File: config.mk
export PLATFORM = ihp-sg13g2
export DESIGN_NAME = fetch
export DESIGN_NICKNAME = d
export VERILOG_FILES = /design/src/rtl/fetch_pkg.sv /design/src/rtl/fetch_fifo.sv /design/src/rtl/fetch.sv
export SDC_FILE = /design/constraint.sdc
export NUM_CORES = 1
export LEC_CHECK = 0
export BUFFER_PORTS_ARGS = -buffer_cell sg13g2_buf_1
export CELL_PAD_IN_SITES_DETAIL_PLACEMENT = 0
export CELL_PAD_IN_SITES_GLOBAL_PLACEMENT = 1
export CORE_MARGIN = 25
export CORE_UTILIZATION = 35
export DETAILED_ROUTE_END_ITERATION = 10
export PLACE_DENSITY = 0.66
export SETUP_SLACK_MARGIN = 0.02
export SLEW_MARGIN = 10
export SYNTH_ARGS = -nofsm -noshare
export SYNTH_HDL_FRONTEND = slang
export SYNTH_SLANG_ARGS = --single-unit
export TNS_END_PERCENT = 10
File: constraint.sdc
create_clock -name clk -period 4.3 [get_ports clk]
set_input_delay 0.645 -clock clk [delete_from_list [all_inputs] [get_ports clk]]
set_output_delay 0.645 -clock clk [all_outputs]
set_load 0.01 [all_outputs]
File: src/rtl/fetch_pkg.sv
// ----------------------------------------------------------------------------
// fetch_pkg
// Shared definitions for the instruction fetch unit and its buffer.
//   RESET_PC_DEFAULT : default first fetch address after reset
//   PC_STEP          : byte distance between consecutive instructions
//   FETCH_DEPTH      : number of entries in the fetch buffer
//   COUNT_W          : width of the buffer occupancy counter (0..FETCH_DEPTH)
//   fetch_entry_t    : one buffered instruction with its address
//   fetch_mode_t     : per-cycle control decode of halt / flush / run
//   align_pc()       : clears the byte-offset bits of a redirect address
// ----------------------------------------------------------------------------
package fetch_pkg;

    localparam logic [31:0] RESET_PC_DEFAULT = 32'h0000_0000;
    localparam logic [31:0] PC_STEP          = 32'd4;
    localparam int unsigned FETCH_DEPTH      = 2;
    localparam int unsigned COUNT_W          = $clog2(FETCH_DEPTH + 1);

    typedef struct packed {
        logic [31:0] instr;
        logic [31:0] pc;
    } fetch_entry_t;

    // Priority order: halt beats flush beats normal running.
    typedef enum logic [1:0] {
        ModeRun,
        ModeFlush,
        ModeHalt
    } fetch_mode_t;

    function automatic logic [31:0] align_pc(input logic [31:0] addr);
        return addr & ~32'd3;
    endfunction

endpackage

File: src/rtl/fetch_fifo.sv
// ----------------------------------------------------------------------------
// fetch_fifo
// Two-entry instruction buffer between instruction memory and decode.
// Entry 0 is always the head; a pop shifts entry 1 down.
// Ports:
//   clk        : clock, state updates on posedge
//   rst        : asynchronous active-high reset, empties the buffer
//   flush      : synchronous clear, takes priority over push/pop
//   push       : write push_entry at the tail this edge
//   push_entry : {instr, pc} to write
//   pop        : consume the head this edge (ignored when empty)
//   count      : current occupancy, 0..FETCH_DEPTH
//   head       : head entry, all-zero when empty
// ----------------------------------------------------------------------------
module fetch_fifo
    import fetch_pkg::*;
(
    input  logic               clk,
    input  logic               rst,
    input  logic               flush,
    input  logic               push,
    input  fetch_entry_t       push_entry,
    input  logic               pop,
    output logic [COUNT_W-1:0] count,
    output fetch_entry_t       head
);

    fetch_entry_t       slot0_q, slot0_d;
    fetch_entry_t       slot1_q, slot1_d;
    logic [COUNT_W-1:0] count_q, count_d;
    logic               do_pop;
    logic               do_push;

    assign do_pop  = pop && (count_q != '0);
    // A push into a full buffer is only legal alongside a pop.
    assign do_push = push && ((count_q != COUNT_W'(FETCH_DEPTH)) || do_pop);

    always_comb begin
        slot0_d = slot0_q;
        slot1_d = slot1_q;
        count_d = count_q;
        if (flush) begin
            slot0_d = '0;
            slot1_d = '0;
            count_d = '0;
        end else begin
            if (do_pop) begin
                slot0_d = slot1_q;
                slot1_d = '0;
            end
            if (do_push) begin
                // Write slot is the occupancy remaining after this edge's pop.
                if ((count_q - COUNT_W'(do_pop)) == '0) begin
                    slot0_d = push_entry;
                end else begin
                    slot1_d = push_entry;
                end
            end
            count_d = count_q + COUNT_W'(do_push) - COUNT_W'(do_pop);
        end
    end

    always_ff @(posedge clk or posedge rst) begin
        if (rst) begin
            slot0_q <= '0;
            slot1_q <= '0;
            count_q <= '0;
        end else begin
            slot0_q <= slot0_d;
            slot1_q <= slot1_d;
            count_q <= count_d;
        end
    end

    assign count = count_q;
    assign head  = (count_q == '0) ? '0 : slot0_q;

endmodule

File: src/rtl/fetch.sv
// ----------------------------------------------------------------------------
// fetch
// Instruction fetch unit: issues sequential reads to a one-cycle-latency
// instruction memory, buffers returned instructions in a two-entry FIFO and
// presents the head to decode. Supports stall, redirect (flush) and halt.
// Ports:
//   clk        : clock, state updates on posedge
//   rst        : asynchronous active-high reset
//   halt       : freeze all state; dominates every other input
//   stall      : decode cannot accept the head this cycle
//   flush      : redirect to branch_tgt, discarding buffered/in-flight fetches
//   branch_tgt : redirect address, sampled while flush=1
//   imem_re    : memory read request (combinational)
//   imem_addr  : memory read address, equals the fetch PC register
//   imem_data  : memory read data, valid the cycle after a request
//   instr_out  : instruction at the buffer head
//   pc_out     : address of instr_out
//   bubble_out : 1 when instr_out/pc_out carry no valid instruction
// ----------------------------------------------------------------------------
module fetch
    import fetch_pkg::*;
#(
    parameter logic [31:0] RESET_PC = RESET_PC_DEFAULT
) (
    input  logic        clk,
    input  logic        rst,
    input  logic        halt,
    input  logic        stall,
    input  logic        flush,
    input  logic [31:0] branch_tgt,
    output logic        imem_re,
    output logic [31:0] imem_addr,
    input  logic [31:0] imem_data,
    output logic [31:0] instr_out,
    output logic [31:0] pc_out,
    output logic        bubble_out
);

    fetch_mode_t        mode;
    logic [31:0]        fpc_q;
    logic               infl_q;
    logic [31:0]        infl_pc_q;
    logic [COUNT_W-1:0] count;
    logic [COUNT_W:0]   occupancy;
    fetch_entry_t       head;
    fetch_entry_t       push_entry;
    logic               pop;
    logic               push;
    logic               issue;

    always_comb begin
        if (halt) begin
            mode = ModeHalt;
        end else if (flush) begin
            mode = ModeFlush;
        end else begin
            mode = ModeRun;
        end
    end

    // Buffered plus in-flight instructions; a new request is only made when
    // its data is guaranteed a free slot on return.
    assign occupancy = {1'b0, count} + {{COUNT_W{1'b0}}, infl_q};
    assign pop       = (mode == ModeRun) && !stall && (count != '0);
    assign issue     = !rst && (mode == ModeRun)
                       && ((occupancy < (COUNT_W + 1)'(FETCH_DEPTH)) || pop);

    // Returning data is captured only while running; flush and halt drop it.
    assign push       = (mode == ModeRun) && infl_q;
    assign push_entry = '{instr: imem_data, pc: infl_pc_q};

    always_ff @(posedge clk or posedge rst) begin
        if (rst) begin
            fpc_q     <= RESET_PC;
            infl_q    <= 1'b0;
            infl_pc_q <= '0;
        end else begin
            unique case (mode)
                ModeHalt: begin
                    // The response arriving now is discarded, so rewind to
                    // refetch it once the halt is released.
                    if (infl_q) begin
                        infl_q <= 1'b0;
                        fpc_q  <= infl_pc_q;
                    end
                end
                ModeFlush: begin
                    infl_q <= 1'b0;
                    fpc_q  <= align_pc(branch_tgt);
                end
                default: begin
                    infl_q <= issue;
                    if (issue) begin
                        infl_pc_q <= fpc_q;
                        fpc_q     <= fpc_q + PC_STEP;
                    end
                end
            endcase
        end
    end

    fetch_fifo u_fifo (
        .clk        (clk),
        .rst        (rst),
        .flush      (mode == ModeFlush),
        .push       (push),
        .push_entry (push_entry),
        .pop        (pop),
        .count      (count),
        .head       (head)
    );

    assign imem_re    = issue;
    assign imem_addr  = fpc_q;
    assign bubble_out = (count == '0) || (mode == ModeFlush);
    assign instr_out  = head.instr;
    assign pc_out     = head.pc;

endmodule

* Word level (Yosys, flattened, before mapping)
Cells that the tools add are included.
Storage, ports and cells: bits in registers 195, input port bits 69, output and inout bits 98, logic and storage cells 55
Operators by class: add/sub/neg operators 5, order comparisons 1, eq/ne operators 4, multiplexer cells 16, bitwise gates (word level) 1, reductions and logical operators 20
Operators with widths (count):
- $mux 64 | 9
- $mux 32 | 2
- $pmux 32 s2 | 1
- $add 32x3->32 const B | 1
- $logic_and 1x1->1 | 7
- $logic_not 2->1 | 3
- $mux 2 | 2
- $ne 2x2->1 const B | 2
- $reduce_and 2->1 | 2
- $sub 2x1->2 | 2
- $add 2x1->3 | 1
- $logic_or 1x1->1 | 3
- $lt 3x2->1 const B | 1
- $reduce_bool 3->1 | 1
- $add 2x1->2 | 1
- $eq 2x1->1 const B | 1
- $eq 2x2->1 const B | 1
- $logic_not 1->1 | 2
- $mux 1 | 2
- $reduce_bool 2->1 | 1
- $reduce_or 2->1 | 1
- $not 1->1 | 1

* Depth between registers and ports, before layout
Gate-level depths: netlist of run 1.
depth in word-level cells 11, mapped depth 9

* Hierarchy
Synthesis of run 1 repeated with hierarchy kept, for this count alone.
Second synthesis, totals: cells, all modules 1230, area, all modules 20472.2 µm²
By module, submodules not included:
- fetch_fifo | instances 1, cells an instance 833, area an instance 13932.1 µm², sequential area each 6368.5 µm²
- fetch | instances 1, cells an instance 397, area an instance 6540.1 µm², sequential area each 3184.3 µm²

* Worst setup path after synthesis of run 1
No wires, ideal clock.
path kind input to output, from input port stall, to output port imem_re, arrival time 1.299 ns, setup slack 2.356 ns, stages 5, path through buf_2 -> a21oi_1 -> and3_1 -> buf_8 -> buf_1
On the way: cells in the longest elaborated chain, start to end 5
RTL lines:
- from (decl) | line fetch.sv:28 | input logic stall,
- $logic_not 1->1 | line fetch.sv:64 | assign pop = (mode == ModeRun) && !stall && (count != '0);
- $logic_and 1x1->1 (2 in a row) | line fetch.sv:64
- $logic_or 1x1->1 | line fetch.sv:66 | && ((occupancy < (COUNT_W + 1)'(FETCH_DEPTH)) || pop);
- $logic_and 1x1->1 | line fetch.sv:66
- to (decl) | line fetch.sv:31 | output logic imem_re,
Every way passes these cells.

* Worst setup path in the final report of run 1
from input port flush, to output port imem_re
On the way: cells in the longest elaborated chain, start to end 7, elaborated cells between the ends (all ways) 8, those cells by class mux: 2; reduce/logical: 6
RTL lines:
- from (decl) | line fetch.sv:29 | input logic flush,
- $mux 1 * | line fetch.sv:54 | end else if (flush) begin
- $mux 2 * | line fetch.sv:52 | if (halt) begin
- $logic_not 2->1 * | line fetch.sv:64, fetch.sv:65
- $logic_and 1x1->1 (2 in a row) | line fetch.sv:64
- $logic_or 1x1->1 | line fetch.sv:66
- $logic_and 1x1->1 * | line fetch.sv:66
Mark *: on every way between the ends. The rest lies on a longest branch, timed or not.

==> results.toml, run 1 <==
[setup_path]
critPathLaunchType = "input pin"
crit_type = "in2out"
rrSetupSlack_ps = 2330
end_kind = "output pin"
crit_arrival_ps = 1920
required_ps = 3650
path_cells = "buf_1, nor2_1, buf_1, and3_1, buf_1"
cp_max_fo = 8
crit_path_top_delay_cell = "nor2_1"
cp_slowest_stage_delay_ps = 370
cpMostUsedCell = "buf_1"

[sta]
tns_ps = 0
final-setup-viol-count = 0
post-route-period-util = 0.5959
fin_skew_ps = 5.371
setup_ws_ps = 1738
hold_viol = 0
rsz0062_at_grt = "no"
fin_crit_ps = 2562
worst_pin_slew_ps = 559.1
relSlewSlack = 0.7770
drv_fanout = 1
drv_slew = 0
fmax_mhz = 390.3

[global_route]
grt_max_degree = 17
first_global_vias = 9199
grt_usage = 0.07489
grt_pass1_wl_um = 67940
gr-total-overflow = 0
antenna_found_initial = 0

[place]
numPortBuffers = 164
pre_cts_ws_ps = 1584
hpwl_um = 34760
place_congestion = 0.5358

[die]
die_w_um = 279.5
die_area_um2 = 78130
die_h_um = 279.5
ioPinCount = 167
rows = 60
start_util = 0.3551
core_area_um2 = 51930
tap_cells = 0

[yosys]
synth_flop_cell = "dfrbpq_1"
netlist_instances = 1092
syn_avg_cell_area_um2 = 16.88
yosysSeqAreaShare = 0.5182
ys_seq_elements = 195
synth_cell_types = 31
syn-num-nets = 1161
ys_warn_count = 1
netlist_area_um2 = 18440

[drt]
wl_per_cell_um = 32.91
vias = 8754
drc = 0
firstDrtPassIters = 4
drt_iter0_markers = 431
totalWireLength_um = 44390
viasPerCell = 6.489
ant_nets = 0

[layout]
nets = 1417
drive_gt1_frac = 0.04670
area_growth_pct = 15.15
n_antenna_cell = 0
fillCellCount = 3257

[power]
power_leakage_nw = 2011
ir_drop_mv = 4.036
power_density_nw_per_um2 = 231.6

[run_status]
status = "finished with violations"
violations = "max-fanout violations"

[clocking]
clk_latency_ps = 370
cts_tree = "built"
postCtsHoldBufs = 0
cts_setup_buffers = 0
numCtsBuffers = 49
clk_pin_slew_ps = 30
root_buffer = "buf_8"
cts.sinks = 195
htree_levels = 5
clockBufferDepth = 3
ctsResizeCount = 0

[hold_path]
hold_path_class = "reg2reg"

[run]
max-cap-violations = 0
[worst max-delay path, delay by kind of cell]
| family | cells | cell delay, ps |
|---|---|---|
| AND/OR/NAND/NOR | 2 | 700 |
| buffers and inverters | 3 | 570 |
[Yosys cell counts, types with 7 or more instances]
library cell	count	area (um2)
inv_1	12	65.32
buf_1	93	675.0
buf_2	21	190.5
and3_1	13	165.1
a22oi_1	75	813.6
nor2_1	159	1154
mux2_1	36	653.2
nor3_1	14	127.0
dfrbpq_1	195	9553
nand3_1	18	163.3
o21ai_1	54	489.9
buf_8	9	212.3
and2_1	7	63.50
a221oi_1	78	1132
a21oi_1	92	834.6
a21o_1	7	88.91
nand4_1	10	108.9
nor2b_1	140	1270
nand2_1	23	166.9
[power by group]
part / internal, mW / switching (mW)
logic: 0.176 / 0.224
clock network: 1.11 / 0.565
registers: 2.70 / 0.144
total: 3.98 / 0.932
[area by class of cell]
cell class	instances	area (um2)	share of cell area
Sequential cell	195	9553	0.4499
Multi-Input combinational cell	758	7684	0.3619
Timing Repair Buffer	332	2410	0.1135
Clock buffer	49	1504	0.07084
Inverter	12	65.32	0.003076
Clock inverter	3	16.33	0.0007691
[worst paths after layout]
kind	cells past startpoint	endpoint	startpoint
hold / removal	2	u_fifo.slot1_q[1]	u_fifo.slot1_q[1]
setup / recovery	5	imem_re	flush
max in group asynchronous	7	u_fifo.slot0_q[3]	rst
min in group asynchronous	2	infl_q	rst
hold reg to reg	2	u_fifo.slot1_q[1]	u_fifo.slot1_q[1]
setup reg to reg	5	imem_addr[25]	imem_addr[9]
[layout by cell type, fill, tap and decap left out, types with 2 or more instances in the layout]
| cell | Yosys | routed |
|---|---|---|
| and4_1 | 3 | 3 |
| and2_1 | 7 | 7 |
| and3_2 | 3 | 3 |
| buf_8 | 9 | 33 |
| o21ai_1 | 54 | 54 |
| nor3_1 | 14 | 14 |
| a21oi_1 | 92 | 92 |
| nor2b_1 | 140 | 140 |
| a221oi_1 | 78 | 78 |
| nor4_1 | 2 | 2 |
| and3_1 | 13 | 13 |
| nand3_1 | 18 | 18 |
| nor4_2 | 4 | 4 |
| inv_1 | 12 | 15 |
| mux2_1 | 36 | 36 |
| buf_16 | 0 | 16 |
| nand2b_1 | 3 | 3 |
| a21o_1 | 7 | 7 |
| nand4_1 | 10 | 10 |
| dfrbpq_1 | 195 | 195 |
| or2_1 | 2 | 2 |
| nor2_1 | 159 | 159 |
| nor3_2 | 6 | 6 |
| a22oi_1 | 75 | 75 |
| buf_1 | 93 | 332 |
| nand2_1 | 23 | 23 |
| or3_1 | 6 | 6 |
[through the flow]
step           total power, mW  hold slack, ps  cell area [um2]  cells  utilization
2_1_floorplan            3.136           281.3            18440   1092            -
3_3_place_gp             3.269           292.9            19710   1297       0.3796
6_report                 4.918           304.1            21230   1349       0.4089
5_1_grt                  5.094           321.9            21230   1349       0.4089
4_1_cts                  4.944           304.8            21230   1349       0.4089
3_5_place_dp             3.272           296.4            19710   1297       0.3796
[routing by layer]
layer,global-route usage,vias up,wire length [um],share of wire
Metal3,0.1229,89,20380,0.46
Metal4,0,0,304,0.0068
Metal5,0,-,0,0
Metal1,-,4558,-,-
Metal2,0.1823,4107,23700,0.53
[registers in the layout, indices dropped and copies added (netlist names)]
register and cells:
imem_addr 32, infl_pc_q 32, infl_q 1, u_fifo.count 2
u_fifo.slot0_q 64, u_fifo.slot1_q 64
[logic make-up (layout without fill, tap and decap cells)]
family / Yosys count / count (layout) / share of synthesized area
simple gates: 415 / 415 / 0.1982
compound gates: 306 / 306 / 0.1822
flops: 195 / 195 / 0.5182
buf+inv: 139 / 396 / 0.06515
mux: 36 / 36 / 0.03543
xor+xnor: 1 / 1 / 0.0007874
(Power assumes the default switching activity.)
==> run 2: changes to the inputs <==
PLACE_DENSITY = 0.64   (was 0.66)
clock period = 2.6 ns   (was 4.3 ns; I/O delays follow)
==> results.toml, run 2 (synthesis gave the netlist of run 1 again) <==
[run_status]
status = "finished with violations"
violations = "max-fanout violations"

[global_route]
first_global_vias = 9273
grt_usage = 0.07428
grt_pass1_wl_um = 67100
grt_max_degree = 17
gr-total-overflow = 0
antenna_found_initial = 0

[layout]
fillCellCount = 3249
multi_input_area_um2 = 7684
final_cell_mix = "buf_1, dfrbpq_1, nor2_1"
regArea_um2 = 9553
layout_commonest_cell = "buf_1"
area_growth_pct = 15.84
drive_gt1_frac = 0.05649
top_regs = "u_fifo.slot0_q: 64 flops, u_fifo.slot1_q: 64 flops"
nets = 1431
fin_cells = 1363
n_antenna_cell = 0
final_cell_area_um2 = 21360

[place]
hpwl_um = 34670
place_congestion = 0.5341
place_area_um2 = 19840
place_inst = 1311
numPortBuffers = 164

[sta]
final-setup-viol-count = 0
worst_pin_slew_ps = 464.6
fin_skew_ps = 13.12
relSlewSlack = 0.8147
drv_slew = 0
fin_crit_ps = 2142
drv_fanout = 1
tns_ps = 0
rsz0062_at_grt = "no"
post-route-period-util = 0.8238
fmax_mhz = 466.9
hold_viol = 0

[drt]
vias = 8891
wl_per_cell_um = 32.50
totalWireLength_um = 44300
wl_metal4_um = 473
firstDrtPassIters = 5
ant_nets = 0
drc = 0
viasPerCell = 6.523
drt_iter0_markers = 472
metal2_length_um = 23730
dr_wl_metal3_um = 20100

[clocking]
cts_setup_buffers = 0
root_buffer = "buf_8"
numCtsBuffers = 49
htree_levels = 5
cts_tree = "built"
clk_latency_ps = 380
cts.sinks = 195
postCtsHoldBufs = 0
clk_pin_slew_ps = 30
clockBufferDepth = 3
ctsResizeCount = 0

[power]
power_leakage_nw = 2005
fin_total_pwr_mw = 8.135
ir_drop_mv = 4.060
power_density_nw_per_um2 = 380.9

[run]
max-cap-violations = 0

[setup_path]
crit_arrival_ps = 1750
end_kind = "output pin"
required_ps = 2210
cp_max_fo = 8
critPathLaunchType = "flip-flop"
crit_type = "reg2out"

[die]
rows = 60
tap_cells = 0
die_h_um = 279.5
die_area_um2 = 78130
die_w_um = 279.5
ioPinCount = 167
core_area_um2 = 51930
start_util = 0.3551

[hold_path]
hold_path_class = "in2reg"
==> run 2: cell count changes in the layout (fill, tap and decap cells not counted) <==
cell	before	now
buf_1	332	333
buf_2	0	13
inv_1	15	14
inv_2	0	1
==> run 2: final timing paths <==
kind	from	to	slack, ps	cells after the start
setup / recovery	u_fifo.count[0]	bubble_out	460	6
hold reg to reg	u_fifo.slot1_q[5]	u_fifo.slot1_q[5]	300	2
min in group asynchronous	rst	infl_pc_q[23]	410	3
hold / removal	imem_data[9]	u_fifo.slot0_q[41]	210	3
setup reg to reg	u_fifo.count[0]	u_fifo.slot1_q[40]	850	7
max in group asynchronous	rst	u_fifo.slot1_q[51]	1530	5
==> run 2: area by class of cell <==
type / count / area share
clock inverter: 3 / 0.0007645
multi-input combinational: 758 / 0.3598
inverter: 12 / 0.003143
sequential: 195 / 0.4472
timing repair buffer: 346 / 0.1187
clock buffer: 49 / 0.07042
==> run 2: layer usage <==
metal,track usage,part of all wire
Metal2,0.1817,0.54
Metal3,0.1213,0.45
Metal4,0,0.011
Metal5,0,0
==> run 2: report_power, final <==
group          switching (mW)  internal [mW]  total, mW
logic                   0.375          0.296      0.671
registers               0.235           4.47       4.70
clock network           0.929           1.83       2.76
total                    1.54           6.59       8.13
==> run 2: critical path, cell delays in order (launching register included) <==
cell and delay (ps):
dfrbpq_1 240, nor2_1 290, buf_1 280, buf_1 220, buf_1 170, or2_1 100
buf_1 90
==> run 2: per-stage QoR <==
stage	setup slack (ps)	hold slack, ps	util
after detailed placement	460.6	295.9	0.3820
final	458.0	210.5	0.4113
after global routing	272.9	185.8	0.4113
after floorplan	322.4	281.3	-
after global placement	520.4	292.5	0.3820
after CTS	384.2	177.1	0.4113
==> run 3: changes to the inputs <==
PLACE_DENSITY = 0.66   (was 0.64)
clock period = 1.9 ns   (was 2.6 ns; I/O delays follow)
==> results.toml, run 3 (synthesis gave the netlist of run 1 again) <==
[die]
core_area_um2 = 51930
tap_cells = 0
ioPinCount = 167
start_util = 0.3551
rows = 60
die_area_um2 = 78130
die_w_um = 279.5
die_h_um = 279.5

[global_route]
gr-total-overflow = 0
grt_usage = 0.07497
grt_pass1_wl_um = 67600
grt_max_degree = 17
antenna_found_initial = 0
first_global_vias = 9186

[setup_path]
cp_max_fo = 8
cp_slowest_stage_delay_ps = 240
critPathLaunchType = "flip-flop"
crit_type = "reg2out"
path_cells = "nor2_1, buf_4, buf_1, buf_2, buf_2, nor2b_1, buf_1"
rrSetupSlack_ps = 260
required_ps = 1620
crit_path_top_delay_cell = "dfrbpq_1"
end_kind = "output pin"
crit_arrival_ps = 1450

[clocking]
cts.sinks = 195
cts_tree = "built"
htree_levels = 5
postCtsHoldBufs = 0
cts_setup_buffers = 0
root_buffer = "buf_8"
clk_latency_ps = 370
numCtsBuffers = 49
clk_pin_slew_ps = 30
clockBufferDepth = 3

[sta]
drv_fanout = 1
tns_ps = 0
fin_skew_ps = 5.955
rsz0062_at_grt = "yes"
worst_pin_slew_ps = 405.4
drv_slew = 0
relSlewSlack = 0.8383
hold_viol = 0
final-setup-viol-count = 0
fmax_mhz = 575.4
setup_ws_ps = 162.0
fin_crit_ps = 1738
post-route-period-util = 0.9147

[layout]
multi_input_area_um2 = 7684
drive_gt1_frac = 0.06479
layout_commonest_cell = "buf_1"
n_antenna_cell = 0
top_regs = "u_fifo.slot0_q: 64 flops, u_fifo.slot1_q: 64 flops"
final_cell_mix = "buf_1, dfrbpq_1, nor2_1"
regArea_um2 = 9553
final_cell_area_um2 = 21660
nets = 1457
fillCellCount = 3243
area_growth_pct = 17.50

[place]
place_area_um2 = 20130
place_congestion = 0.5365
pre_cts_ws_ps = 175.1
hpwl_um = 35530
numPortBuffers = 164

[run_status]
status = "finished with violations"
violations = "max-fanout violations"

[drt]
wl_metal4_um = 729
wl_per_cell_um = 32.21
dr.max_layer_used = "Metal4"
vias = 8810
ant_nets = 0
viasPerCell = 6.343
totalWireLength_um = 44740
drt_iter0_markers = 448
metal2_length_um = 23540
dr_wl_metal3_um = 20470
firstDrtPassIters = 4
drc = 0

[run]
max-cap-violations = 0

[power]
power_leakage_nw = 1993
ir_drop_mv = 6.709
power_density_nw_per_um2 = 515.9

[hold_path]
hold_path_class = "in2reg"
==> run 3: cell types whose count changed in the layout (fill, tap and decap cells not counted), sizes merged <==
cell and delta:
buf +26
==> run 3: area by class of cell <==
class	instances	share of cell area
clock inverters	3	0.0007538
multi-input cells	758	0.3547
inverters	12	0.003266
repair buffers	372	0.1309
flip-flops and latches	195	0.4410
clock buffers	49	0.06943
==> run 3: power breakdown <==
group	switching, mW	internal (mW)	total (mW)
registers	0.296	6.11	6.41
logic	0.546	0.423	0.968
clock network	1.29	2.50	3.80
total	2.14	9.04	11.2
==> run 3: timing repair <==
item | 4_1_cts | 5_1_grt
endpoints found under the setup margin | 15 | 15
gates resized for setup | 3 | 3
cloned | 0 | 0
==> run 3: worst max-delay path, delay by kind of cell (launching register included) <==
| family | cells | cell delay (ps) |
|---|---|---|
| DFF | 1 | 240 |
| and+or+nand+nor | 2 | 170 |
| buffers and inverters | 5 | 670 |
==> run 3: routing by layer <==
| metal | track usage | vias up |
|---|---|---|
| Metal4 | 0 | 0 |
| Metal1 | - | 4652 |
| Metal2 | 0.1820 | 4025 |
| Metal5 | 0 | - |
| Metal3 | 0.1234 | 133 |
==> run 3: metrics by stage <==
stage / std cells / power (mW) / hold slack [ps] / util
final: 1389 / 11.18 / 110.3 / 0.4172
after global routing: 1389 / 11.55 / 78.55 / 0.4172
after CTS: 1389 / 11.23 / 74.30 / 0.4171
after detailed placement: 1337 / 7.442 / 298.0 / 0.3876
after global placement: 1337 / 7.430 / 293.5 / 0.3876
after floorplan: 1092 / 7.049 / 281.3 / -
==> run 3: worst paths after layout <==
check | startpoint | endpoint | depth (start not counted)
setup / recovery | u_fifo.count[0] | instr_out[4] | 7
hold / removal | imem_data[15] | u_fifo.slot0_q[47] | 3
setup reg to reg | imem_addr[10] | imem_addr[29] | 5
hold reg to reg | u_fifo.slot1_q[2] | u_fifo.slot1_q[2] | 2
max in group asynchronous | rst | imem_addr[31] | 4
min in group asynchronous | rst | u_fifo.slot1_q[9] | 3
